`config.mk`:
```
export PLATFORM = ihp-sg13g2
export DESIGN_NAME = ro_puf_response_gen
export DESIGN_NICKNAME = d
export VERILOG_FILES = /design/src/rtl/ro_puf_response_gen.sv
export SDC_FILE = /design/constraint.sdc
export NUM_CORES = 1
export LEC_CHECK = 0
export BUFFER_PORTS_ARGS = -buffer_cell sg13g2_buf_2
export CORE_MARGIN = 20
export CORE_UTILIZATION = 45
export DETAILED_ROUTE_END_ITERATION = 10
export PLACE_DENSITY = 0.65
export SETUP_SLACK_MARGIN = 0.1
export SLEW_MARGIN = 10
export SYNTH_ARGS = -nofsm -noshare
export SYNTH_HDL_FRONTEND = slang
export SYNTH_SLANG_ARGS = --single-unit
```
`constraint.sdc`:
```
create_clock -name clk_i -period 5.3 [get_ports clk_i]
set_input_delay 0.53 -clock clk_i [delete_from_list [all_inputs] [get_ports clk_i]]
set_output_delay 0.53 -clock clk_i [all_outputs]
set_load 0.02 [all_outputs]
```
`src/rtl/ro_puf_response_gen.sv`:
```
// Ring-oscillator PUF response generator: counts rising edges of two selected oscillators
// over a fixed clk_i window and reports which one is faster.
//
// state   | meaning
// S_IDLE  | waiting for start_i, result outputs hold the last run
// S_ARM   | counters cleared, sync/edge pipeline flushing with the new selection
// S_COUNT | counting synchronised rising edges for WINDOW cycles
// S_CMP   | registering comparison results, done_o follows next cycle
module ro_puf_response_gen #(
  parameter int NUM_RO      = 16,
  parameter int SEL_W       = 4,
  parameter int CNT_W       = 16,
  parameter int WINDOW      = 1024,
  parameter int SYNC_STAGES = 2
) (
  input  logic                 clk_i,
  input  logic                 rst_i,
  input  logic [NUM_RO-1:0]    ro_i,
  input  logic                 start_i,
  input  logic [2*SEL_W-1:0]   challenge_i,
  output logic                 busy_o,
  output logic                 done_o,
  output logic                 response_o,
  output logic                 tie_o,
  output logic                 sat_o,
  output logic [CNT_W-1:0]     count_a_o,
  output logic [CNT_W-1:0]     count_b_o
);

  localparam int TMR_W = $clog2(WINDOW + SYNC_STAGES + 1);
  localparam logic [CNT_W-1:0] CNT_MAX = '1;

  typedef enum logic [1:0] {S_IDLE, S_ARM, S_COUNT, S_CMP} state_t;

  state_t                 r_state;
  state_t                 w_state_nxt;
  logic [TMR_W-1:0]       r_tmr;
  logic                   w_tmr_tc;
  logic [SEL_W-1:0]       r_sel_a;
  logic [SEL_W-1:0]       r_sel_b;
  logic [1:0]             w_ro;
  logic [SYNC_STAGES-1:0] r_sync [2];
  logic [1:0]             r_prev;
  logic [1:0]             w_rise;
  logic [CNT_W-1:0]       r_cnt [2];
  logic [1:0]             r_sat;
  logic                   r_done;
  logic                   r_resp;
  logic                   r_tie;
  logic                   r_sat_out;
  logic [CNT_W-1:0]       r_cnt_a_out;
  logic [CNT_W-1:0]       r_cnt_b_out;

  assign w_tmr_tc = (r_tmr == '0);

  always_ff @(posedge clk_i or posedge rst_i) begin
    if (rst_i) r_state <= S_IDLE;
    else       r_state <= w_state_nxt;
  end

  always_comb begin
    w_state_nxt = r_state;
    case (r_state)
      S_IDLE:  if (start_i)  w_state_nxt = S_ARM;
      S_ARM:   if (w_tmr_tc) w_state_nxt = S_COUNT;
      S_COUNT: if (w_tmr_tc) w_state_nxt = S_CMP;
      S_CMP:   w_state_nxt = S_IDLE;
      default: w_state_nxt = S_IDLE;
    endcase
  end

  // Down-counter: SYNC_STAGES+1 arm cycles, then WINDOW count cycles.
  always_ff @(posedge clk_i or posedge rst_i) begin
    if (rst_i) begin
      r_tmr   <= '0;
      r_sel_a <= '0;
      r_sel_b <= '0;
    end else begin
      case (r_state)
        S_IDLE: begin
          if (start_i) begin
            r_tmr   <= TMR_W'(SYNC_STAGES);
            r_sel_a <= challenge_i[2*SEL_W-1:SEL_W];
            r_sel_b <= challenge_i[SEL_W-1:0];
          end
        end
        S_ARM: begin
          if (w_tmr_tc) r_tmr <= TMR_W'(WINDOW - 1);
          else          r_tmr <= r_tmr - TMR_W'(1);
        end
        S_COUNT: begin
          if (!w_tmr_tc) r_tmr <= r_tmr - TMR_W'(1);
        end
        default: r_tmr <= r_tmr;
      endcase
    end
  end

  // Out-of-range indices match no oscillator and read as constant 0.
  always_comb begin
    w_ro = 2'b00;
    for (int i = 0; i < NUM_RO; i++) begin
      if (r_sel_a == SEL_W'(i)) w_ro[0] = ro_i[i];
      if (r_sel_b == SEL_W'(i)) w_ro[1] = ro_i[i];
    end
  end

  always_ff @(posedge clk_i or posedge rst_i) begin
    if (rst_i) begin
      for (int k = 0; k < 2; k++) r_sync[k] <= '0;
      r_prev <= '0;
    end else begin
      for (int k = 0; k < 2; k++) begin
        r_sync[k] <= {r_sync[k][SYNC_STAGES-2:0], w_ro[k]};
        r_prev[k] <= r_sync[k][SYNC_STAGES-1];
      end
    end
  end

  always_comb begin
    w_rise = 2'b00;
    for (int k = 0; k < 2; k++) w_rise[k] = r_sync[k][SYNC_STAGES-1] & ~r_prev[k];
  end

  // Reaching the top value marks the run as saturated; further rises are dropped.
  always_ff @(posedge clk_i or posedge rst_i) begin
    if (rst_i) begin
      for (int k = 0; k < 2; k++) r_cnt[k] <= '0;
      r_sat <= '0;
    end else if (r_state == S_ARM) begin
      for (int k = 0; k < 2; k++) r_cnt[k] <= '0;
      r_sat <= '0;
    end else if (r_state == S_COUNT) begin
      for (int k = 0; k < 2; k++) begin
        if (w_rise[k] && (r_cnt[k] != CNT_MAX)) begin
          r_cnt[k] <= r_cnt[k] + CNT_W'(1);
          if (r_cnt[k] == (CNT_MAX - CNT_W'(1))) r_sat[k] <= 1'b1;
        end
      end
    end
  end

  always_ff @(posedge clk_i or posedge rst_i) begin
    if (rst_i) begin
      r_done      <= 1'b0;
      r_resp      <= 1'b0;
      r_tie       <= 1'b0;
      r_sat_out   <= 1'b0;
      r_cnt_a_out <= '0;
      r_cnt_b_out <= '0;
    end else begin
      r_done <= (r_state == S_CMP);
      if (r_state == S_CMP) begin
        r_resp      <= (r_cnt[0] > r_cnt[1]);
        r_tie       <= (r_cnt[0] == r_cnt[1]);
        r_sat_out   <= |r_sat;
        r_cnt_a_out <= r_cnt[0];
        r_cnt_b_out <= r_cnt[1];
      end
    end
  end

  assign busy_o     = (r_state != S_IDLE);
  assign done_o     = r_done;
  assign response_o = r_resp;
  assign tie_o      = r_tie;
  assign sat_o      = r_sat_out;
  assign count_a_o  = r_cnt_a_out;
  assign count_b_o  = r_cnt_b_out;

endmodule

```
==> results of run 1 <==
## cell type report
cell class / count / share of cell area, %
Timing Repair Buffer: 98 / 7.814
Multi-Input combinational cell: 346 / 38.21
Sequential cell: 97 / 44.98
Clock inverter: 15 / 0.7728
Clock buffer: 17 / 7.093
Inverter: 22 / 1.133
## power breakdown
group | switching (mW) | internal, mW | total, mW
Combinational | 0.117 | 0.165 | 0.282
Clock | 0.220 | 0.460 | 0.680
Sequential | 0.0730 | 1.13 | 1.20
Total | 0.409 | 1.76 | 2.17
## path summary, 6_finish.rpt
path                       startpoint            end  slack, ns  cells past startpoint
min                         r_sync[0]      r_sync[1]       0.19                      0
max                             rst_i  count_a_o[10]       3.53                      7
min in group asynchronous       rst_i       r_tmr[1]       0.57                      2
min reg2reg                 r_sync[0]      r_sync[1]       0.19                      0
max in group clk_i         r_state[1]   count_a_o[6]       3.67                      7
max reg2reg                r_state[1]   count_a_o[6]       3.67                      7
## flip-flops by register name, summed over array words and instances (netlist names)
register	count
r_sel_b	4
r_prev	2
r_tmr	11
count_b_o	16
r_sel_a	4
r_state	2
done_o	1
r_sat	2
tie_o	1
count_a_o	16
r_sync	4
sat_o	1
response_o	1
r_cnt	32
## through the flow
stage	setup WS (ns)	power [mW]	instances	hold WS [ns]	util (%)
3_3_place_gp	3.262	1.487	563	0.1838	48.50
5_1_grt	3.428	2.241	595	0.2039	52.63
6_report	3.531	2.166	595	0.1928	52.63
3_5_place_dp	3.216	1.498	563	0.1842	48.50
4_1_cts	3.532	2.180	595	0.1950	52.63
2_1_floorplan	2.891	1.438	516	0.1836	-
## cells by family (layout without fill, tap and decap cells)
family | Yosys count | count (layout) | synth area share, %
simple gates | 185 | 185 | 18.06
flops | 97 | 97 | 50.96
compound gates | 77 | 77 | 8.304
buf+inv | 73 | 152 | 5.759
mux | 44 | 44 | 10.70
xor+xnor | 40 | 40 | 6.226
## cells in the final DEF, fill, tap and decap left out, types with 13 or more instances in the layout
cell	count
nand2_1	34
nand2b_1	17
dfrbpq_1	97
xor2_1	25
o21ai_1	30
nand3_1	13
inv_1	37
xnor2_1	15
buf_1	35
buf_16	16
buf_2	63
mux2_1	34
nor2_1	46
a21oi_1	25
nor3_1	14
## metal layers
layer   up-vias  routed length (µm)  GRT usage (%)
Metal1     2011                   -              -
Metal2     1687                8892          17.52
Metal3       62                7008          10.13
Metal4        0                 376        0.09376
Metal5        -                   0              0
==> key figures, run 1 <==
Worst setup path
  – Critical-path cell list: buf_2, inv_1, buf_1, buf_1, buf_1, buf_1, buf_1
  – Top Family by Delay on Critical Path: buffers and inverters
  – Crit path buffers/inverters: 7
  – Crit path required time: 5.42 ns
  – CP Launch Type: input port
  – Slowest cell delay on critical path: 0.25 ns
  – Critical-path top delay cell: buf_1
  – Critical Setup Path Class: in2async
  – CP Max Fanout: 8
  – Arrival time at the worst endpoint: around 1.9 ns
  – Crit path top cell by count: buf_1
  – CP endpoint kind: async pin

GRT
  – First-pass GRT wire length: 26.26 mm
  – Gr ovfl total: 0
  – GRT Total Usage: 6.715%
  – Vias in the first global route: ~3900
  – Largest net degree at the start of global routing: 17
  – Initial antenna violation count: 0

Timing
  – Slew @ Worst Pin: around 0.50 ns
  – Total Negative Setup Slacks: 0 ns
  – Final Skew: between 0.009 and 0.01 ns
  – Final Hold Viols: 0
  – Tcrit/Tclk final: 33.39%
  – Headroom to the max-slew limit: ~80%
  – Fmax: 565.2 MHz
  – Post-layout minimum cycle time: 1.769 ns
  – Max-fanout violation count: 1
  – Final Slew Violations: 0
  – RSZ-0062 raised after global routing: false
  – Final setup viols: 0

Final layout
  – Fill count: 1094
  – Storage cell area: 0.004752 mm²
  – Ratio of cells with drive above 1 in the final layout: ~15%
  – Antenna diodes: 0
  – Area grow syn2layout: 13.29%
  – Area of the multi-input gates: 0.004037 mm²
  – Nets: about 610
  – Final Instance Area: roughly 0.011 mm²

Synthesis
  – FF+latch count, synth: 97
  – Top cells by count, synth: 97 x dfrbpq_1, 46 x nor2_1, 39 x buf_1
  – Syn avg cell area: about 18 µm²
  – Primary FF master, synth: dfrbpq_1
  – Yosys top cell by area: dfrbpq_1
  – Sequential share of the synthesized area: 50.96%
  – Most common cell in the synthesized netlist: dfrbpq_1
  – Synth unique cells: 35
  – Mapped Area: 0.009326 mm²
  – Synth top area share: 50.96%
  – Post-synth net total: between 500 and 600
  – Synth warnings: 1
  – Synth area leaders: dfrbpq_1 51%, mux2_1 6.6%, mux4_1 4.1%
  – Post-synthesis cell count: 516

Routing
  – Vias per cell: ~6.3
  – Iter 0 DRT Violations: about 190
  – Wirelength per Cell: 27.36 µm
  – DRC: 0
  – Via count: 3760
  – First-pass DRT Iterations: 4
  – Final ANT Viol Nets: 0
  – Final WL: around 16 mm

Flow run
  – Max-cap violations: 0

Clock network
  – CTS tree: done
  – Post-CTS Hold Fix Bufs: 0
  – Post-CTS Setup Inserts: 0
  – Worst-Skew Late Latency: 0.30 ns
  – CTS resizes: 0
  – Clk slew on worst S/H paths: 0.03 ns
  – Clk buf depth: 2
  – Clock Root Buffer: buf_8
  – Clock sink count: 97
  – CTS H-tree lvls: 4
  – CTS buffer count: 17

Floorplan
  – Die width: around 180 µm
  – Initial Util: a little under half
  – Die Height: approximately 180 µm
  – Tap cells: 0
  – Die area: 0.03384 mm²
  – Num rows: 37
  – Core Box Area: 0.02007 mm²
  – Ports: 64

Place
  – Post-DP HPWL: 12.66 mm
  – I/O Buffers: 63
  – Post-DP Area: 0.009734 mm²
  – Gpl congestion: about 0.55

Power
  – PwrDens: 205.0 mW/mm²
  – Lkg Pwr: ~660 nW
  – Worst vdd ir: 1.266 mV

Worst hold path
  – Worst hold path type: reg2reg

Outcome
  – Status: finished with violations
  – Failing checks: max-fanout violations
Note: power is estimated with default switching activity, not from simulation.
==> run 2, diff against run 1 <==
clock period = 1.7 ns   (was 5.3 ns; I/O delays follow)
==> run 2 against run 1 <==
Effect of this change:
- the flow still finishes with violations (max-fanout violations)
- core utilization is 0.39 points higher
- power grew to 3.1 times the previous value
- cell count is 1.7% higher
- first-iteration DRC count is 8.9% higher
- clock power grew to 3.1 times the previous value
- combinational power grew to 3.1 times the previous value
- worst setup slack worse by 3.3 ns
- highest routed layer unchanged
==> key figures, run 2 (synthesis results as in run 1) <==
Outcome
  – Status: finished with violations
  – Failing checks: max-fanout violations

Floorplan
  – Initial Util: 46.46%
  – Ports: 64
  – Die width: roughly 180 µm
  – Core Box Area: approximately 0.02 mm²
  – Die area: roughly 0.034 mm²
  – Num rows: 37
  – Die Height: 184.0 µm
  – Tap cells: 0

GRT
  – Largest net degree at the start of global routing: 17
  – First-pass GRT wire length: 26.44 mm
  – Gr ovfl total: 0
  – GRT Total Usage: 6.761%
  – Initial antenna violation count: 0
  – Vias in the first global route: 4035

Clock network
  – CTS H-tree lvls: 4
  – Worst-Skew Late Latency: 0.29 ns
  – CTS buffer count: 17
  – Clock sink count: 97
  – CTS tree: done
  – Clk slew on worst S/H paths: 0.03 ns
  – Post-CTS Setup Inserts: 0
  – Clk buf depth: 2
  – CTS resizes: 0
  – Post-CTS Hold Fix Bufs: 0
  – Clock Root Buffer: buf_8

Routing
  – First-pass DRT Iterations: 4
  – DRC: 0
  – Via count: 3865
  – Iter 0 DRT Violations: ~210
  – Vias per cell: 6.388
  – Final ANT Viol Nets: 0
  – Final WL: 16.37 mm
  – Wirelength per Cell: 27.06 µm

Place
  – Gpl congestion: 0.5486
  – Post-DP HPWL: approximately 13 mm
  – I/O Buffers: 63
  – Post-DP Area: 0.009812 mm²

Final layout
  – Reg with most FFs: r_cnt
  – Ratio of cells with drive above 1 in the final layout: 15.37%
  – Nets: a little over 600
  – Area grow syn2layout: 14.12%
  – Final Instance Area: ~0.011 mm²
  – Max reg flops: 32
  – Final Util: 53.02%
  – Fill count: 1102
  – Commonest non-fill, non-tap cell in the layout: dfrbpq_1
  – Antenna diodes: 0
  – Commonest cells after routing, fill and taps aside: 97 x dfrbpq_1, 65 x buf_2, 46 x nor2_1

Worst setup path
  – Crit path capture: r_cnt[7]
  – CP Max Fanout: 5
  – Arrival time at the worst endpoint: 1.63 ns
  – RR Startpoint: r_cnt[4]
  – CP Launch Type: flip-flop
  – Reg2reg end: r_cnt[7]
  – CP Launch Point: r_cnt[4]
  – R2R setup slack: 0.24 ns
  – CP endpoint kind: flip-flop
  – Crit path required time: 1.86 ns
  – Critical Setup Path Class: reg2reg
  – Worst reg2reg path depth: 5

Timing
  – Final Slew Violations: 0
  – Fmax: just under 700 MHz
  – RSZ-0062 raised after global routing: false
  – Total Negative Setup Slacks: 0 ns
  – Final Skew: 0.005574 ns
  – Post-layout minimum cycle time: 1.463 ns
  – Slew @ Worst Pin: between 0.4 and 0.5 ns
  – Final Hold Viols: 0
  – Tcrit/Tclk final: 86.08%
  – Max-fanout violation count: 1
  – Headroom to the max-slew limit: 84.00%
  – Final setup viols: 0

Power
  – PwrDens: 634.0 mW/mm²
  – Pwr Total: around 6.7 mW
  – Lkg Pwr: 651.4 nW
  – Worst vdd ir: around 7.0 mV

Worst hold path
  – Worst hold path type: in2reg
  – Hold path start: challenge_i[1]

Flow run
  – Max-cap violations: 0
==> run 2: cell type report <==
cell class              instances  area (µm²)  area share, %
inverters                      22       121.6          1.142
flip-flops and latches         97        4752          44.65
clock inverters                15       81.65         0.7671
multi-input cells             346        4037          37.93
clock buffers                  17       749.3          7.041
repair buffers                108       901.8          8.473
==> run 2: metal layers <==
| layer | vias up | GRT usage [%] | routed length [µm] |
|---|---|---|---|
| Metal1 | 2035 | - | - |
| Metal2 | 1778 | 16.93 | 8707 |
| Metal3 | 52 | 10.77 | 7392 |
| Metal4 | 0 | 0.05358 | 271 |
| Metal5 | - | 0 | 0 |
==> run 2: worst max-delay path, cell delays in order, from the launching register on <==
cell	delay [ns]
dfrbpq_1	0.27
nand3_1	0.24
nor4_1	0.41
nand3_1	0.20
xor2_1	0.13
nor2_1	0.08
==> run 2: worst min path at each step <==
stage	to	slack [ns]	cells after the start
6_report	r_sel_b[1]	0.07	2
3_3_place_gp	r_sync[1]	0.19	0
4_1_cts	r_sel_b[1]	0.05	2
3_5_place_dp	r_sync[1]	0.19	0
5_1_grt	r_sel_b[1]	0.05	2
2_1_floorplan	r_sync[1]	0.18	0
==> run 2: through the flow <==
stage / hold slack (ns) / setup slack [ns] / cells
after floorplan: 0.1836 / 0.4739 / 516
after detailed placement: 0.1863 / 0.2523 / 573
after CTS: 0.05075 / 0.2347 / 605
final: 0.06619 / 0.2366 / 605
after global routing: 0.04687 / 0.1100 / 605
after global placement: 0.1855 / 0.3333 / 573
==> run 2: power by group <==
part           total, mW  switching [mW]  internal, mW
Clock               2.13           0.693          1.43
Combinational      0.876           0.356         0.520
Sequential          3.74           0.219          3.53
Total               6.75            1.27          5.48
==> run 3, diff against run 2 <==
PLACE_DENSITY = not set   (was 0.65)
PLACE_DENSITY_LB_ADDON = 0.25   (was not set)
==> run 3 against run 2 <==
Effect of this change:
- the run still ends with max-fanout violations unresolved
- first-iteration DRC count down 9.1%
- via count shrank 0.39%
- critical path depth grew 1
==> key figures, run 3 (synthesis results as in run 1) <==
Outcome
  – Status: finished with violations
  – Failing checks: max-fanout violations

Routing
  – Vias per cell: 6.385
  – Wirelength per Cell: ~28 µm
  – Via count: 3850
  – Final WL: about 17 mm
  – Final ANT Viol Nets: 0
  – Iter 0 DRT Violations: 189
  – DRC: 0
  – First-pass DRT Iterations: 4

Worst setup path
  – Crit path required time: 1.87 ns
  – Critical Setup Path Class: reg2reg
  – Slowest cell delay on critical path: approximately 0.3 ns
  – Critical-path top delay cell: nand4_1
  – Arrival time at the worst endpoint: 1.65 ns
  – CP Max Fanout: 7
  – CP endpoint kind: flip-flop
  – CP Launch Type: flip-flop
  – Critical-path cell list: nor2b_2, nand4_1, nor4_2, nand3_1, xor2_1, nor2_2

Final layout
  – Max reg flops: 32
  – Final Instance Area: 0.01063 mm²
  – Reg with most FFs: r_cnt
  – Antenna diodes: 0
  – Non-Filler Instances: 603
  – Nets: approximately 600
  – Fill count: 1104
  – Ratio of cells with drive above 1 in the final layout: 15.26%
  – Commonest non-fill, non-tap cell in the layout: dfrbpq_1
  – Area grow syn2layout: 13.95%
  – Final Util: 52.94%
  – Commonest cells after routing, fill and taps aside: 97 x dfrbpq_1, 64 x buf_2, 46 x nor2_1

Clock network
  – Clock sink count: slightly below 100
  – Post-CTS Hold Fix Bufs: 0
  – Clk slew on worst S/H paths: 0.03 ns
  – Clk buf depth: 2
  – Clock Root Buffer: buf_8
  – CTS tree: done
  – CTS H-tree lvls: 4
  – Post-CTS Setup Inserts: 0
  – Worst-Skew Late Latency: 0.29 ns
  – CTS buffer count: 17
  – CTS resizes: 0

Floorplan
  – Die width: 184.0 µm
  – Num rows: 37
  – Initial Util: 46.46%
  – Ports: 64
  – Core Box Area: about 0.02 mm²
  – Die area: 0.03384 mm²
  – Tap cells: 0
  – Die Height: 184.0 µm

Timing
  – Total Negative Setup Slacks: 0 ns
  – Post-layout minimum cycle time: 1.477 ns
  – Tcrit/Tclk final: 86.87%
  – Final Slew Violations: 0
  – Fmax: 677.1 MHz
  – Slew @ Worst Pin: 0.3689 ns
  – Final setup viols: 0
  – RSZ-0062 raised after global routing: false
  – Max-fanout violation count: 1
  – Final Skew: roughly 0.0036 ns
  – Final Hold Viols: 0
  – Headroom to the max-slew limit: 85.29%

GRT
  – Initial antenna violation count: 0
  – GRT Total Usage: 6.799%
  – Largest net degree at the start of global routing: 17
  – Vias in the first global route: just under 4000
  – First-pass GRT wire length: 26.45 mm
  – Gr ovfl total: 0

Place
  – Post-DP HPWL: 12.71 mm
  – Inst Count DP: 571
  – Post-DP Area: about 0.01 mm²
  – Gpl congestion: 0.5451
  – I/O Buffers: between 60 and 70

Flow run
  – Max-cap violations: 0

Power
  – Worst vdd ir: 8.222 mV
  – Lkg Pwr: 655.1 nW
  – Pwr Total: 6.771 mW
  – PwrDens: 637.2 mW/mm²

Worst hold path
  – Worst hold path type: in2reg
## run 3: cell count changes in the layout (fill, tap and decap cells not counted), sizes merged
cell / before / now
buf: 125 / 123
## run 3: stage by stage
stage          setup WS (ns)  hold WS (ns)
3_5_place_dp          0.2868        0.1874
6_report              0.2231       0.06524
4_1_cts               0.2454       0.04855
5_1_grt               0.1335       0.04556
2_1_floorplan         0.4739        0.1836
3_3_place_gp          0.3357        0.1862
## run 3: area by class of cell
| cell class | instances | area (µm²) | share of cell area [%] |
|---|---|---|---|
| flip-flops and latches | 97 | 4752 | 44.72 |
| clock buffers | 17 | 749.3 | 7.051 |
| clock inverters | 15 | 81.65 | 0.7683 |
| repair buffers | 106 | 885.4 | 8.332 |
| inverters | 22 | 121.6 | 1.144 |
| multi-input cells | 346 | 4037 | 37.99 |
## run 3: per-layer routing
metal	global-route usage [%]	vias up	wire, µm
Metal3	10.70	64	7408
Metal1	-	2022	-
Metal5	0	-	14
Metal4	0	3	310
Metal2	17.25	1761	8937
## run 3: worst max-delay path: cells and delay by family (launching register included)
family	cells	cell delay, ns
XOR/XNOR	1	0.14
flip-flops	1	0.22
AND/OR/NAND/NOR	5	1.00
## run 3: path summary, 6_finish.rpt
check	start	slack, ns	end	depth (start not counted)
setup / recovery	r_state[1]	0.22	r_cnt[30]	6
hold / removal	challenge_i[5]	0.07	r_sel_a[1]	2
setup reg to reg	r_state[1]	0.22	r_cnt[30]	6
hold reg to reg	r_sync[0]	0.19	r_sync[1]	0
max in group asynchronous	rst_i	1.06	r_cnt[26]	4
min in group asynchronous	rst_i	0.30	count_a_o[2]	3
## run 3: power by group
part / switching, mW / internal, mW / total [mW]
Clock: 0.705 / 1.43 / 2.14
Sequential: 0.222 / 3.53 / 3.75
Combinational: 0.365 / 0.519 / 0.884
Total: 1.29 / 5.48 / 6.77
